[src/rtl/hdmi_cfg_seq.sv]
// hdmi_cfg_seq
// Walks a configuration LUT and writes each entry to an HDMI transmitter over
// an external I2C write master. After a start pulse it waits a power-up delay,
// then for each LUT index it fetches {dev_addr, reg_addr, reg_data}, raises a
// write request, and advances on a clean ack. A failed transfer is retried up
// to RETRY_MAX times before the sequence stops in FAIL. An all-ones LUT word
// ends the sequence early.
//
// Ports
//   clk                clock, rising edge
//   rst_n              synchronous active-low reset
//   start              one-cycle pulse, accepted in IDLE/DONE/FAIL
//   lut_index   [9:0]  LUT address
//   lut_data    [31:0] LUT word {dev_addr[31:24], reg_addr[23:8], reg_data[7:0]}
//   i2c_write_req      write request level, held until ack
//   i2c_slave_addr [7:0], i2c_reg_addr [15:0], i2c_reg_data [7:0]
//                      transfer fields, stable while i2c_write_req is high
//   i2c_addr_2byte     register address width select (ADDR_2BYTE)
//   i2c_write_req_ack  one-cycle completion pulse from the master
//   i2c_error          qualifies the ack: 1 = NACK / bus error
//   busy, done, error  status decoded from the state
//
// state   | meaning
// --------+-----------------------------------------------------------
// S_IDLE  | waiting for start after reset
// S_WAIT  | power-up delay, counts up to DELAY_CYCLES
// S_FETCH | sample lut_data, detect end marker, load transfer fields
// S_REQ   | write request raised, waiting for the master's ack
// S_NEXT  | entry written, step to next index or finish
// S_DONE  | all entries written (sticky until start)
// S_FAIL  | retries exhausted, lut_index holds failing entry (sticky)

module hdmi_cfg_seq #(
  parameter int          LUT_NUM      = 6,
  parameter logic [15:0] DELAY_CYCLES = 16'd1000,
  parameter int          RETRY_MAX    = 3,
  parameter bit          ADDR_2BYTE   = 1'b0
) (
  input  logic        clk,
  input  logic        rst_n,
  input  logic        start,
  output logic [9:0]  lut_index,
  input  logic [31:0] lut_data,
  output logic        i2c_write_req,
  output logic [7:0]  i2c_slave_addr,
  output logic [15:0] i2c_reg_addr,
  output logic [7:0]  i2c_reg_data,
  output logic        i2c_addr_2byte,
  input  logic        i2c_write_req_ack,
  input  logic        i2c_error,
  output logic        busy,
  output logic        done,
  output logic        error
);

  localparam logic [2:0] S_IDLE  = 3'd0;
  localparam logic [2:0] S_WAIT  = 3'd1;
  localparam logic [2:0] S_FETCH = 3'd2;
  localparam logic [2:0] S_REQ   = 3'd3;
  localparam logic [2:0] S_NEXT  = 3'd4;
  localparam logic [2:0] S_DONE  = 3'd5;
  localparam logic [2:0] S_FAIL  = 3'd6;

  localparam logic [9:0]  LAST_INDEX = 10'(LUT_NUM - 1);
  localparam logic [2:0]  RETRY_LIM  = 3'(RETRY_MAX);
  localparam logic [31:0] END_MARKER = 32'hFFFF_FFFF;

  logic [2:0]  state;
  logic [15:0] delay_cnt;
  logic [2:0]  retry_cnt;

  always_ff @(posedge clk) begin
    if (!rst_n) begin
      state          <= S_IDLE;
      lut_index      <= 10'd0;
      delay_cnt      <= 16'd0;
      retry_cnt      <= 3'd0;
      i2c_write_req  <= 1'b0;
      i2c_slave_addr <= 8'd0;
      i2c_reg_addr   <= 16'd0;
      i2c_reg_data   <= 8'd0;
    end else begin
      case (state)
        S_IDLE, S_DONE, S_FAIL: begin
          if (start) begin
            state     <= S_WAIT;
            lut_index <= 10'd0;
            delay_cnt <= 16'd0;
            retry_cnt <= 3'd0;
          end
        end

        // Counter stops at DELAY_CYCLES, so WAIT lasts DELAY_CYCLES+1 cycles.
        S_WAIT: begin
          if (delay_cnt == DELAY_CYCLES) begin
            state <= S_FETCH;
          end else begin
            delay_cnt <= delay_cnt + 16'd1;
          end
        end

        // Request is raised here so it is already high in the first REQ cycle.
        S_FETCH: begin
          if (lut_data == END_MARKER) begin
            state <= S_DONE;
          end else begin
            i2c_slave_addr <= lut_data[31:24];
            i2c_reg_addr   <= lut_data[23:8];
            i2c_reg_data   <= lut_data[7:0];
            i2c_write_req  <= 1'b1;
            state          <= S_REQ;
          end
        end

        S_REQ: begin
          if (i2c_write_req_ack) begin
            i2c_write_req <= 1'b0;
            if (!i2c_error) begin
              retry_cnt <= 3'd0;
              state     <= S_NEXT;
            end else if (retry_cnt < RETRY_LIM) begin
              // Re-fetch the same index; this gives the one-cycle request gap.
              retry_cnt <= retry_cnt + 3'd1;
              state     <= S_FETCH;
            end else begin
              state <= S_FAIL;
            end
          end
        end

        S_NEXT: begin
          if (lut_index == LAST_INDEX) begin
            state <= S_DONE;
          end else begin
            lut_index <= lut_index + 10'd1;
            state     <= S_FETCH;
          end
        end

        default: state <= S_IDLE;
      endcase
    end
  end

  assign busy           = !((state == S_IDLE) || (state == S_DONE) || (state == S_FAIL));
  assign done           = (state == S_DONE);
  assign error          = (state == S_FAIL);
  assign i2c_addr_2byte = ADDR_2BYTE;

endmodule

[config.mk]
export PLATFORM = ihp-sg13g2
export DESIGN_NAME = hdmi_cfg_seq
export DESIGN_NICKNAME = d
export VERILOG_FILES = /design/src/rtl/hdmi_cfg_seq.sv
export SDC_FILE = /design/constraint.sdc
export NUM_CORES = 1
export LEC_CHECK = 0
export ABC_AREA = 1
export ABC_CLOCK_PERIOD_IN_PS = 2000
export BUFFER_PORTS_ARGS = -buffer_cell sg13g2_buf_4
export CAP_MARGIN = 20
export CORE_ASPECT_RATIO = 0.9
export CORE_MARGIN = 20
export CORE_UTILIZATION = 55
export CTS_CLUSTER_SIZE = 8
export DETAILED_ROUTE_END_ITERATION = 12
export PLACE_DENSITY = 0.85
export REMOVE_ABC_BUFFERS = 1
export SLEW_MARGIN = 20
export SYNTH_ARGS = -nofsm -noshare
export SYNTH_HDL_FRONTEND = slang
export SYNTH_SLANG_ARGS = --single-unit
[constraint.sdc]
create_clock -name clk -period 2 [get_ports clk]
set_clock_uncertainty 0.1 [all_clocks]
set_input_delay 0.2 -clock clk [delete_from_list [all_inputs] [get_ports clk]]
set_output_delay 0.2 -clock clk [all_outputs]
set_load 0.01 [all_outputs]
==> impl_results.md, run 1 <==
* Status: complete, but fails checks
* Violations in the final reports: max-fanout violations
* Worst setup path category: primary input to flip-flop
* Share of final-layout standard cells stronger than drive strength 1 at 18.91%
* Pin count of the biggest net entering global routing at 17
* Ant diodes at 0
* Max Clk Rate at 526.6 MHz
* Delay of the slowest cell on the worst path at 0.36 ns
* Post-DR vias/cell at 5.719
* Max-slew violation count at 0
* Power per unit of standard cell area at 512.2 mW/mm^2
* Routability-driven placement congestion ratio at 0.5086
* Metal4 GRT Util at 1.198%
* Most common library cell in the layout ignoring fill and taps: inv_1
* Port Buffers at 82
* First-pass iteration count of the detailed router at 5
* Final design area excluding fillers at 0.008537 sq mm
* Pin slew with the least headroom to its limit at 0.2391 ns
* Final standard cell count with taps included and fillers excluded at 608
* Hold wc startpoint: lut_data[27]
* HPWL after detailed placement at 9981 microns
* Insertion delay of the later-clocked pin in the worst-skew pair at 0.34 ns
* Capture instance of the worst register-to-register path: retry_cnt[1]$_SDFFE_PN0P_
* Horizontal die dimension at 148.9 microns
* Layer carrying the most global-route usage: Metal2
* Signal arrival time at the worst endpoint at 2.00 ns
* Max-capacitance violation count at 0
* Antenna violations before repair at 0
* H-tree levels at 4
* Number of post-CTS setup repair buffers at 0
* Highest-count cells in the layout ignoring fill and taps: inv_1 (85), buf_4 (83), dfrbpq_1 (65), tiehi (65), a21oi_1 (55)
* Average size of a mapped cell at 14.97 sq um
* Placed Cells at 546
* Number of synthesis warnings at 1
* Hold depth at 3
* Count of inserted tapcells at 0
* Hold Vio Cnt, Final at 0
* Critical path capture point type: flip-flop
* Total clock buffers created by CTS at 17
* Signed area change from the synthesized netlist to the final layout at 45.49%
* Drt wl/cell at 25.95 microns
* Post-route worst hold slack at 0.02261 ns
* Buffers plus inverters on the worst setup path at 4
* Worst path top cell family by delay: buffers and inverters
* Depth of the most critical reg-to-reg path at 12
* Class of the tightest hold or removal check: primary input to flip-flop
* Max-fanout violation count at 1
* First-pass GRT wire length at 23770 microns
* Worst Hold Path EP: i2c_slave_addr[3]$_SDFFE_PN0P_
* Clk Tree Root Cell: buf_4
* Area enclosed by the die boundary at 0.02054 sq mm
* DP Area at 0.007570 sq mm
* Type of origin of the critical path: primary input
* Number of top-level pins at 84
* Final period demand of the worst path at 1.899 ns
* Worst IR drop on VDD at 3.870 mV
* Area taken by flip-flops and latches at 0.003184 sq mm
* Layout filler cell count at 325
* Cells along the critical path: dlygate4sd3_1 > buf_4 > nand4_1 > nor4_1 > nand3_1 > nand2_2 > buf_1 > buf_1 > o21ai_1 > a21oi_1
* Area of the mapped netlist at 0.005868 sq mm
* Distinct cell type count after synthesis at 28
* Register bit count reported by yosys at 65
* Minimum setup slack among reg-to-reg paths at 0.44 ns
* Clock tree from TritonCTS: built
* Most used cell, CP: buf_1
* DRC errors left at 0
* Clk pin slew, worst setup/hold paths at 0.03 ns
* Multi-input logic area at 0.002165 sq mm
* Die outline height at 138.0 microns
* Metal2 usage at 27.44%
* Sum of negative setup slack at 0 ns
* Vias in the first global route at 3444
* Worst max-slew margin expressed relative to the limit at 90.47%
* Setup repair after global routing missed its margin: false
* Num Clock Sinks at 65
* Final worst-path cycle share at 94.96%
* Nets at 632
* Number of design-rule violations left by the first detailed-router iteration at 302
* Critical-path top delay cell: dlygate4sd3_1
* Global Route Usage Sum at 10.48%
* Required time at the worst-slack endpoint at 2.11 ns
* Placeable core area at 0.01025 sq mm
* Clock tree buffer depth at 2
* Count of endpoints failing setup in the final report at 0
* Global routing usage on Metal3 at 14.83%
* Most used flip-flop cell after synthesis: dfrbpq_1
* Startpoint of the lowest-slack register-to-register path: state[1]$_SDFFE_PN0P_
* Remaining antenna violation count after routing at 0
* Static power due to leakage at 188.3 nW
* Remaining global-route overflow at 0
* Final Routed Wirelength at 15780 microns
* Initial core utilization at 57.24%
* Largest fanout on the critical path at 8
* Std cell rows at 25
* Mapped Cells at 392
* Fraction of the yosys area taken by sequential cells at 54.27%
* Number of vias in the routed layout at 3477
[through the flow]
stage	setup WS (ns)	util, %	total power, W
2_1_floorplan	0.1641	-	0.002694
3_3_place_gp	0.4153	73.84	0.003187
3_5_place_dp	0.3277	73.84	0.003227
4_1_cts	0.1904	83.08	0.004289
5_1_grt	0.05651	83.27	0.004538
6_report	0.1009	83.27	0.004372
[flip-flops by register name, summed over array words and instances (netlist names)]
signal and cells:
state 3, delay_cnt 16, i2c_reg_data 8, i2c_slave_addr 8, lut_index 10, i2c_write_req 1, retry_cnt 3, i2c_reg_addr 16
[cell families (layout without fill, tap and decap cells)]
| logic type | count (synthesis) | count (layout) | synth area share, % |
|---|---|---|---|
| other | 2 | 66 | 0.2474 |
| AO/OA/AOI/OAI | 98 | 98 | 15.37 |
| flip-flops | 65 | 65 | 54.27 |
| buffers and inverters | 86 | 238 | 8.658 |
| XOR/XNOR | 1 | 1 | 0.2474 |
| AND/OR/NAND/NOR | 140 | 140 | 21.21 |
[per-layer routing]
layer	share of wire, %	wire [microns]	vias up
Metal1	-	-	1690
Metal2	51	8111	1627
Metal3	41	6452	156
Metal4	7.6	1207	4
Metal5	0.051	8	-
[what timing repair did]
action,CTS,global route
gates resized for setup,0,1
hold buffers,29,1
setup endpoints to repair,0,1
endpoints found under the hold margin,32,1
[how the worst max path moves through the flow]
stage / startpoint / to / cells after the start
2_1_floorplan: state[1]$_SDFFE_PN0P_ / i2c_reg_addr[0]$_SDFFE_PN0P_ / 7
3_3_place_gp: lut_data[13] / i2c_reg_addr[5]$_SDFFE_PN0P_ / 9
3_5_place_dp: lut_data[13] / i2c_reg_addr[2]$_SDFFE_PN0P_ / 9
4_1_cts: lut_data[13] / i2c_reg_addr[2]$_SDFFE_PN0P_ / 10
5_1_grt: lut_data[13] / i2c_reg_addr[12]$_SDFFE_PN0P_ / 10
6_report: lut_data[13] / i2c_reg_addr[6]$_SDFFE_PN0P_ / 10
[cell type report]
cell class | instances | area share [%]
Clock buffer | 17 | 4.591
Clock inverter | 15 | 0.9564
Inverter | 71 | 4.548
Multi-Input combinational cell | 239 | 25.36
Sequential cell | 65 | 37.30
Tie cell | 66 | 5.611
Timing Repair Buffer | 135 | 21.64
[cells in the mapped netlist (2+ instances only)]
| cell | n | area (sq um) |
|---|---|---|
| nand2_2 | 6 | 65.32 |
| nor2b_1 | 9 | 81.65 |
| nor4_1 | 4 | 43.55 |
| nor3_2 | 2 | 32.66 |
| buf_2 | 2 | 18.14 |
| and3_1 | 3 | 38.10 |
| a22oi_1 | 2 | 21.70 |
| nand4_1 | 11 | 119.8 |
| nor2_1 | 26 | 188.7 |
| dfrbpq_1 | 65 | 3184 |
| nand2_1 | 30 | 217.7 |
| o21ai_1 | 39 | 353.8 |
| and2_1 | 2 | 18.14 |
| a21oi_1 | 55 | 499.0 |
| buf_1 | 12 | 87.09 |
| nand3_1 | 13 | 117.9 |
| nor2_2 | 4 | 43.55 |
| nand2b_1 | 7 | 63.50 |
| inv_1 | 70 | 381.0 |
| nor3_1 | 22 | 199.6 |
[worst register-to-register path, stage delays in order, from the launching register on]
cell	delay (ns)
dfrbpq_1	0.21
inv_2	0.05
nand2_1	0.06
nor2_1	0.07
a21oi_1	0.11
nand2b_2	0.10
a22oi_1	0.14
nand2b_1	0.11
nor2b_1	0.12
inv_1	0.08
nor2b_1	0.11
o21ai_1	0.08
a21oi_1	0.08
[power breakdown]
part	switching [W]	internal (W)
combinational	0.000638	0.000468
clock	0.000413	0.000626
sequential	0.000120	0.00211
total	0.00117	0.00320
Note: power is estimated with default switching activity, not from simulation.
==> run 2, diff against run 1 <==
--- a/config.mk
+++ b/config.mk
@@ -18,2 +18,3 @@
 export REMOVE_ABC_BUFFERS = 1
+export SETUP_SLACK_MARGIN = 0.3
 export SLEW_MARGIN = 20
--- a/constraint.sdc
+++ b/constraint.sdc
@@ -4,2 +4,2 @@
 set_output_delay 0.2 -clock clk [all_outputs]
-set_load 0.01 [all_outputs]
+set_load 0.02 [all_outputs]
==> run 2 against run 1 <==
Compared with the run above: the run still ends with max-fanout violations unresolved; cell count increased by 0.16%; non-clock buffer count increased by 1; critical path depth unchanged; global-route usage is 0.054 points lower; sequential cell count unchanged; critical path type unchanged; largest cell class unchanged.
==> impl_results.md, run 2 (synthesized netlist as in run 1, its figures left out) <==
* Global Route Usage Sum at 10.42% (was 10.48%)
* Worst IR drop on VDD at 9.131 mV (was 3.870 mV)
* Startpoint of the lowest-slack register-to-register path: state[1]$_SDFFE_PN0P_ (unchanged)
* Num Clock Sinks at 65 (unchanged)
* Critical-path top delay cell: dlygate4sd3_1 (unchanged)
* Signed area change from the synthesized netlist to the final layout at 45.70% (was 45.49%)
* Max-capacitance violation count at 0 (unchanged)
* Static power due to leakage at 187.8 nW (was 188.3 nW)
* Routability-driven placement congestion ratio at 0.5086 (unchanged)
* Required time at the worst-slack endpoint at 2.10 ns (was 2.11 ns)
* Max-slew violation count at 0 (unchanged)
* Critical path capture point type: flip-flop (unchanged)
* Type of origin of the critical path: primary input (unchanged)
* Area taken by flip-flops and latches at 0.003184 sq mm (unchanged)
* H-tree levels at 4 (unchanged)
* DRC errors left at 0 (unchanged)
* Setup slack after layout at 0.2787 ns (was 0.1009 ns)
* HPWL after detailed placement at 9981 microns (unchanged)
* Multi-input logic area at 0.002165 sq mm (unchanged)
* Class of the tightest hold or removal check: primary input to flip-flop (unchanged)
* Remaining antenna violation count after routing at 0 (unchanged)
* Share of final-layout standard cells stronger than drive strength 1 at 19.38% (was 18.91%)
* Clk pin slew, worst setup/hold paths at 0.03 ns (about the same)
* Ant diodes at 0 (unchanged)
* Die outline height at 138.0 microns (unchanged)
* Pin count of the biggest net entering global routing at 17 (unchanged)
* Sum of negative setup slack at 0 ns (unchanged)
* Largest fanout on the critical path at 8 (unchanged)
* First-pass iteration count of the detailed router at 4 (was 5)
* Signal arrival time at the worst endpoint at 1.82 ns (was 2.00 ns)
* Pin slew with the least headroom to its limit at 0.2410 ns (was 0.2391 ns)
* Count of inserted tapcells at 0 (unchanged)
* Total clock buffers created by CTS at 17 (unchanged)
* Highest-count cells in the layout ignoring fill and taps: inv_1 (85), buf_4 (83), dfrbpq_1 (65), tiehi (65), a21oi_1 (55) (unchanged)
* Worst slack at placement at 0.3277 ns (unchanged)
* Status: complete, but fails checks (unchanged)
* Clk Tree Root Cell: buf_4 (unchanged)
* Worst path top cell family by delay: buffers and inverters (unchanged)
* Horizontal die dimension at 148.9 microns (unchanged)
* Max Clk Rate at 580.9 MHz (was 526.6 MHz)
* Drt wl/cell at 27.49 microns (was 25.95 microns)
* Clock tree buffer depth at 2 (unchanged)
* Number of vias in the routed layout at 3572 (was 3477)
* Most used cell, CP: buf_1 (unchanged)
* Initial core utilization at 57.24% (unchanged)
* Cells along the critical path: dlygate4sd3_1 > buf_4 > nand4_1 > nor3_1 > nand3_1 > nand2_2 > buf_1 > buf_1 > o21ai_1 > a21oi_1 (was dlygate4sd3_1 > buf_4 > nand4_1 > nor4_1 > nand3_1 > nand2_2 > buf_1 > buf_1 > o21ai_1 > a21oi_1)
* Insertion delay of the later-clocked pin in the worst-skew pair at 0.33 ns (was 0.34 ns)
* Number of top-level pins at 84 (unchanged)
* Max-fanout violation count at 1 (unchanged)
* Most common library cell in the layout ignoring fill and taps: inv_1 (unchanged)
* Final period demand of the worst path at 1.721 ns (was 1.899 ns)
* Delay of the slowest cell on the worst path at 0.36 ns (about the same)
* Setup repair after global routing missed its margin: true (was false)
* Power per unit of standard cell area at 524.8 mW/mm^2 (was 512.2 mW/mm^2)
* Worst setup path category: primary input to flip-flop (unchanged)
* Hold Vio Cnt, Final at 0 (unchanged)
* Layout filler cell count at 332 (was 325)
* First-pass GRT wire length at 23670 microns (was 23770 microns)
* Vias in the first global route at 3436 (was 3444)
* Remaining global-route overflow at 0 (unchanged)
* Clock tree from TritonCTS: built (unchanged)
* Final worst-path cycle share at 86.07% (was 94.96%)
* Largest registers: delay_cnt x16, i2c_reg_addr x16, lut_index x10 (unchanged)
* Start point of the critical path: lut_data[14] (was lut_data[13])
* Count of endpoints failing setup in the final report at 0 (unchanged)
* Nets at 633 (was 632)
* Std cell rows at 25 (unchanged)
* Port Buffers at 82 (unchanged)
* Number of design-rule violations left by the first detailed-router iteration at 321 (was 302)
* Hold wc startpoint: lut_data[25] (was lut_data[27])
* Final Routed Wirelength at 16740 microns (was 15780 microns)
* Area enclosed by the die boundary at 0.02054 sq mm (unchanged)
* Antenna violations before repair at 0 (unchanged)
* Buffers plus inverters on the worst setup path at 4 (unchanged)
* Violations in the final reports: max-fanout violations (unchanged)
* Worst max-slew margin expressed relative to the limit at 90.39% (was 90.47%)
* Post-DR vias/cell at 5.865 (was 5.719)
* Placeable core area at 0.01025 sq mm (unchanged)
[run 2: through the flow]
step | cell area [sq um] | util, % | total power [W] | std cells | hold WS, ns
2_1_floorplan | 6213 | - | 0.002778 | 441 | 0.1641
3_3_place_gp | 7570 | 73.84 | 0.003271 | 546 | 0.1765
3_5_place_dp | 7570 | 73.84 | 0.003312 | 546 | 0.1819
4_1_cts | 8517 | 83.08 | 0.004371 | 607 | 0.003229
5_1_grt | 8549 | 83.40 | 0.004652 | 609 | 0.007287
6_report | 8549 | 83.40 | 0.004486 | 609 | 0.02470
[run 2: tightest hold or removal path, cell delays in order]
cell and delay, ns:
buf_4 0.06, o21ai_1 0.11, a21oi_1 0.05
[run 2: area by class of cell]
| type | count | area share, % |
|---|---|---|
| Multi-Input combinational cell | 239 | 25.32 |
| Clock inverter | 15 | 0.9550 |
| Timing Repair Buffer | 136 | 21.75 |
| Clock buffer | 17 | 4.584 |
| Sequential cell | 65 | 37.25 |
| Inverter | 71 | 4.542 |
| Tie cell | 66 | 5.603 |
[run 2: what timing repair did]
item	4_1_cts	5_1_grt
hold buffers	29	1
setup buffers	0	1
hold endpoints to repair	32	1
setup endpoints to repair	0	19
resized for setup	0	4
[run 2: power by group]
group          internal [W]  total (W)  switching [W]
clock network      0.000625    0.00103       0.000408
registers           0.00211    0.00223       0.000126
logic              0.000478    0.00122       0.000742
total               0.00321    0.00449        0.00128
[run 2: worst paths after layout]
check / slack (ns) / cells after the start / to
max reg2reg: 0.40 / 12 / retry_cnt[1]$_SDFFE_PN0P_
max: 0.28 / 10 / i2c_reg_addr[12]$_SDFFE_PN0P_
min: 0.02 / 3 / i2c_slave_addr[1]$_SDFFE_PN0P_
min reg2reg: 0.19 / 2 / i2c_reg_addr[5]$_SDFFE_PN0P_
[run 2: routing by layer]
metal,vias to the layer above,routed length (microns),share of wire [%],GRT usage (%)
Metal3,215,6764,40,15.21
Metal4,10,1582,9.5,0.3993
Metal1,1693,-,-,-
Metal5,-,61,0.36,0
Metal2,1654,8330,50,27.51
==> run 3, diff against run 2 <==
--- a/config.mk
+++ b/config.mk
@@ -16,2 +16,3 @@
 export DETAILED_ROUTE_END_ITERATION = 12
+export GPL_TIMING_DRIVEN = 0
 export PLACE_DENSITY = 0.85
--- a/constraint.sdc
+++ b/constraint.sdc
@@ -4,2 +4,2 @@
 set_output_delay 0.2 -clock clk [all_outputs]
-set_load 0.02 [all_outputs]
+set_load 0.01 [all_outputs]
==> run 3 against run 2 <==
Compared with the run above: the run still ends with max-fanout violations unresolved; clock power about the same; first-iteration DRC count decreased by 20%; global-route usage about the same; largest cell class unchanged; highest routed layer unchanged.
==> impl_results.md, run 3 (synthesized netlist as in run 1, its figures left out) <==
* Placeable core area at 0.01025 sq mm (unchanged)
* Highest-count cells in the layout ignoring fill and taps: buf_4 (86), inv_1 (85), dfrbpq_1 (65), tiehi (65), a21oi_1 (54) (was inv_1 (85), buf_4 (83), dfrbpq_1 (65), tiehi (65), a21oi_1 (55))
* Pin count of the biggest net entering global routing at 17 (unchanged)
* Final period demand of the worst path at 1.678 ns (was 1.721 ns)
* Remaining global-route overflow at 0 (unchanged)
* Class of the tightest hold or removal check: primary input to flip-flop (unchanged)
* Std cell rows at 25 (unchanged)
* Static power due to leakage at 186.0 nW (was 187.8 nW)
* Pin slew with the least headroom to its limit at 0.2352 ns (was 0.2410 ns)
* Ant diodes at 0 (unchanged)
* Port Buffers at 82 (unchanged)
* Clk network pwr share at 23.6% (was 23.0%)
* Vias in the first global route at 3327 (was 3436)
* Type of origin of the critical path: primary input (unchanged)
* Placed Cells at 548 (was 546)
* Nets at 634 (was 633)
* Max-slew violation count at 0 (unchanged)
* Insertion delay of the later-clocked pin in the worst-skew pair at 0.33 ns (about the same)
* Setup repair after global routing missed its margin: true (unchanged)
* Critical path capture point type: flip-flop (unchanged)
* Num Clock Sinks at 65 (unchanged)
* H-tree levels at 4 (unchanged)
* First-pass GRT wire length at 23510 microns (was 23670 microns)
* Global Route Usage Sum at 10.37% (was 10.42%)
* Max-capacitance violation count at 0 (unchanged)
* Combinational fraction of design power at 26.0% (was 27.2%)
* Clock tree buffer depth at 2 (unchanged)
* Power per unit of standard cell area at 515.3 mW/mm^2 (was 524.8 mW/mm^2)
* Antenna violations before repair at 0 (unchanged)
* Clock tree from TritonCTS: built (unchanged)
* Final Power at 0.004427 W (was 0.004486 W)
* Largest fanout on the critical path at 8 (unchanged)
* Area enclosed by the die boundary at 0.02054 sq mm (unchanged)
* Number of post-CTS setup repair buffers at 0 (unchanged)
* Violations in the final reports: max-fanout violations (unchanged)
* Most common library cell in the layout ignoring fill and taps: buf_4 (was inv_1)
* Max-fanout violation count at 1 (unchanged)
* Count of inserted tapcells at 0 (unchanged)
* Clk pin slew, worst setup/hold paths at 0.04 ns (was 0.03 ns)
* Final standard cell count with taps included and fillers excluded at 610 (was 609)
* Internal power at 0.003224 W (was 0.003211 W)
* Share of final-layout standard cells stronger than drive strength 1 at 20.49% (was 19.38%)
* Worst IR drop on VDD at 6.003 mV (was 9.131 mV)
* Final Routed Wirelength at 16040 microns (was 16740 microns)
* Post-DR vias/cell at 5.859 (was 5.865)
* Layout filler cell count at 329 (was 332)
* Required time at the worst-slack endpoint at 2.10 ns (about the same)
* Number of top-level pins at 84 (unchanged)
* Number of design-rule violations left by the first detailed-router iteration at 256 (was 321)
* Clk Tree Root Cell: buf_4 (unchanged)
* Number of vias in the routed layout at 3574 (was 3572)
* Remaining antenna violation count after routing at 0 (unchanged)
* Largest registers: delay_cnt x16, i2c_reg_addr x16, lut_index x10 (unchanged)
* Drt wl/cell at 26.30 microns (was 27.49 microns)
* Final worst-path cycle share at 83.88% (was 86.07%)
* Routability-driven placement congestion ratio at 0.5072 (was 0.5086)
* Worst setup path category: primary input to flip-flop (unchanged)
* Post-route worst hold slack at 0.02903 ns (was 0.02470 ns)
* Status: complete, but fails checks (unchanged)
* Total net switching power at 0.001203 W (was 0.001275 W)
* Max Clk Rate at 596.1 MHz (was 580.9 MHz)
* Horizontal die dimension at 148.9 microns (unchanged)
* DRC errors left at 0 (unchanged)
* Share of the core filled with cells in the final layout at 83.81% (was 83.40%)
* HPWL after detailed placement at 10280 microns (was 9981 microns)
* Switching Fraction at 27.16% (was 28.43%)
* Count of endpoints failing setup in the final report at 0 (unchanged)
* Fraction of power consumed by sequential logic at 50.4% (was 49.8%)
* Total clock buffers created by CTS at 17 (unchanged)
* Hold Vio Cnt, Final at 0 (unchanged)
* Signed area change from the synthesized netlist to the final layout at 46.41% (was 45.70%)
* First-pass iteration count of the detailed router at 4 (unchanged)
* Worst max-slew margin expressed relative to the limit at 90.62% (was 90.39%)
* Signal arrival time at the worst endpoint at 1.77 ns (was 1.82 ns)
* Die outline height at 138.0 microns (unchanged)
* Initial core utilization at 57.24% (unchanged)
[run 3: cell count changes in the layout (fill, tap and decap cells not counted), sizes merged]
cell	delta
buf	+1
[run 3: layout make-up]
class	instances	area (sq um)	area share [%]
Clock buffer	17	391.9	4.562
Clock inverter	15	81.65	0.9504
Inverter	71	388.3	4.520
Multi-Input combinational cell	239	2174	25.30
Sequential cell	65	3184	37.06
Tie cell	66	479.0	5.576
Timing Repair Buffer	137	1892	22.03
[run 3: final timing paths]
path | startpoint | to | cells past startpoint | slack (ns)
worst max register to register | delay_cnt[0]$_SDFFE_PN0P_ | delay_cnt[15]$_SDFFE_PN0P_ | 11 | 0.43
worst min-delay path | lut_data[31] | i2c_slave_addr[7]$_SDFFE_PN0P_ | 3 | 0.03
worst min register to register | retry_cnt[2]$_SDFFE_PN0P_ | retry_cnt[2]$_SDFFE_PN0P_ | 1 | 0.19
worst max-delay path | lut_data[0] | i2c_reg_addr[12]$_SDFFE_PN0P_ | 11 | 0.32
[run 3: per-layer routing]
layer   GRT usage (%)  vias to the layer above  wire length (microns)
Metal5              0                        -                     55
Metal4         0.7542                        6                   1304
Metal3          14.69                      226                   6431
Metal2          27.60                     1641                   8249
Metal1              -                     1701                      -
[run 3: power by group through the flow]
| stage | clock network [W] | registers (W) | logic (W) |
|---|---|---|---|
| 3_5_place_dp | 0 | 0.00223 | 0.00101 |
| 4_1_cts | 0.00104 | 0.00221 | 0.00106 |
| 2_1_floorplan | 0 | 0.00225 | 0.000447 |
| 5_1_grt | 0.00111 | 0.00224 | 0.00123 |
| 3_3_place_gp | 0 | 0.00222 | 0.000931 |
| 6_report | 0.00105 | 0.00223 | 0.00115 |
[run 3: timing repair]
item	in CTS	in global routing
gates resized for setup	0	14
hold buffers	29	1
endpoints found under the setup margin	0	20
hold endpoints to repair	29	1
[run 3: worst max-delay path, stage by stage]
cell           delay [ns]
dlygate4sd3_1        0.36
buf_4                0.10
nand4_1              0.11
nor4_1               0.17
nand3_1              0.17
nand2_2              0.07
buf_2                0.11
buf_2                0.13
buf_4                0.15
o21ai_1              0.09
a21oi_1              0.10
[run 3: through the flow]
stage / cell area (sq um) / setup WS (ns) / TNS (ns)
final: 8591 / 0.3225 / 0
after global routing: 8591 / 0.2948 / 0
after CTS: 8531 / 0.3055 / 0
after detailed placement: 7584 / 0.2853 / 0
after global placement: 7403 / -0.2832 / -8.759
after floorplan: 6213 / 0.1641 / 0
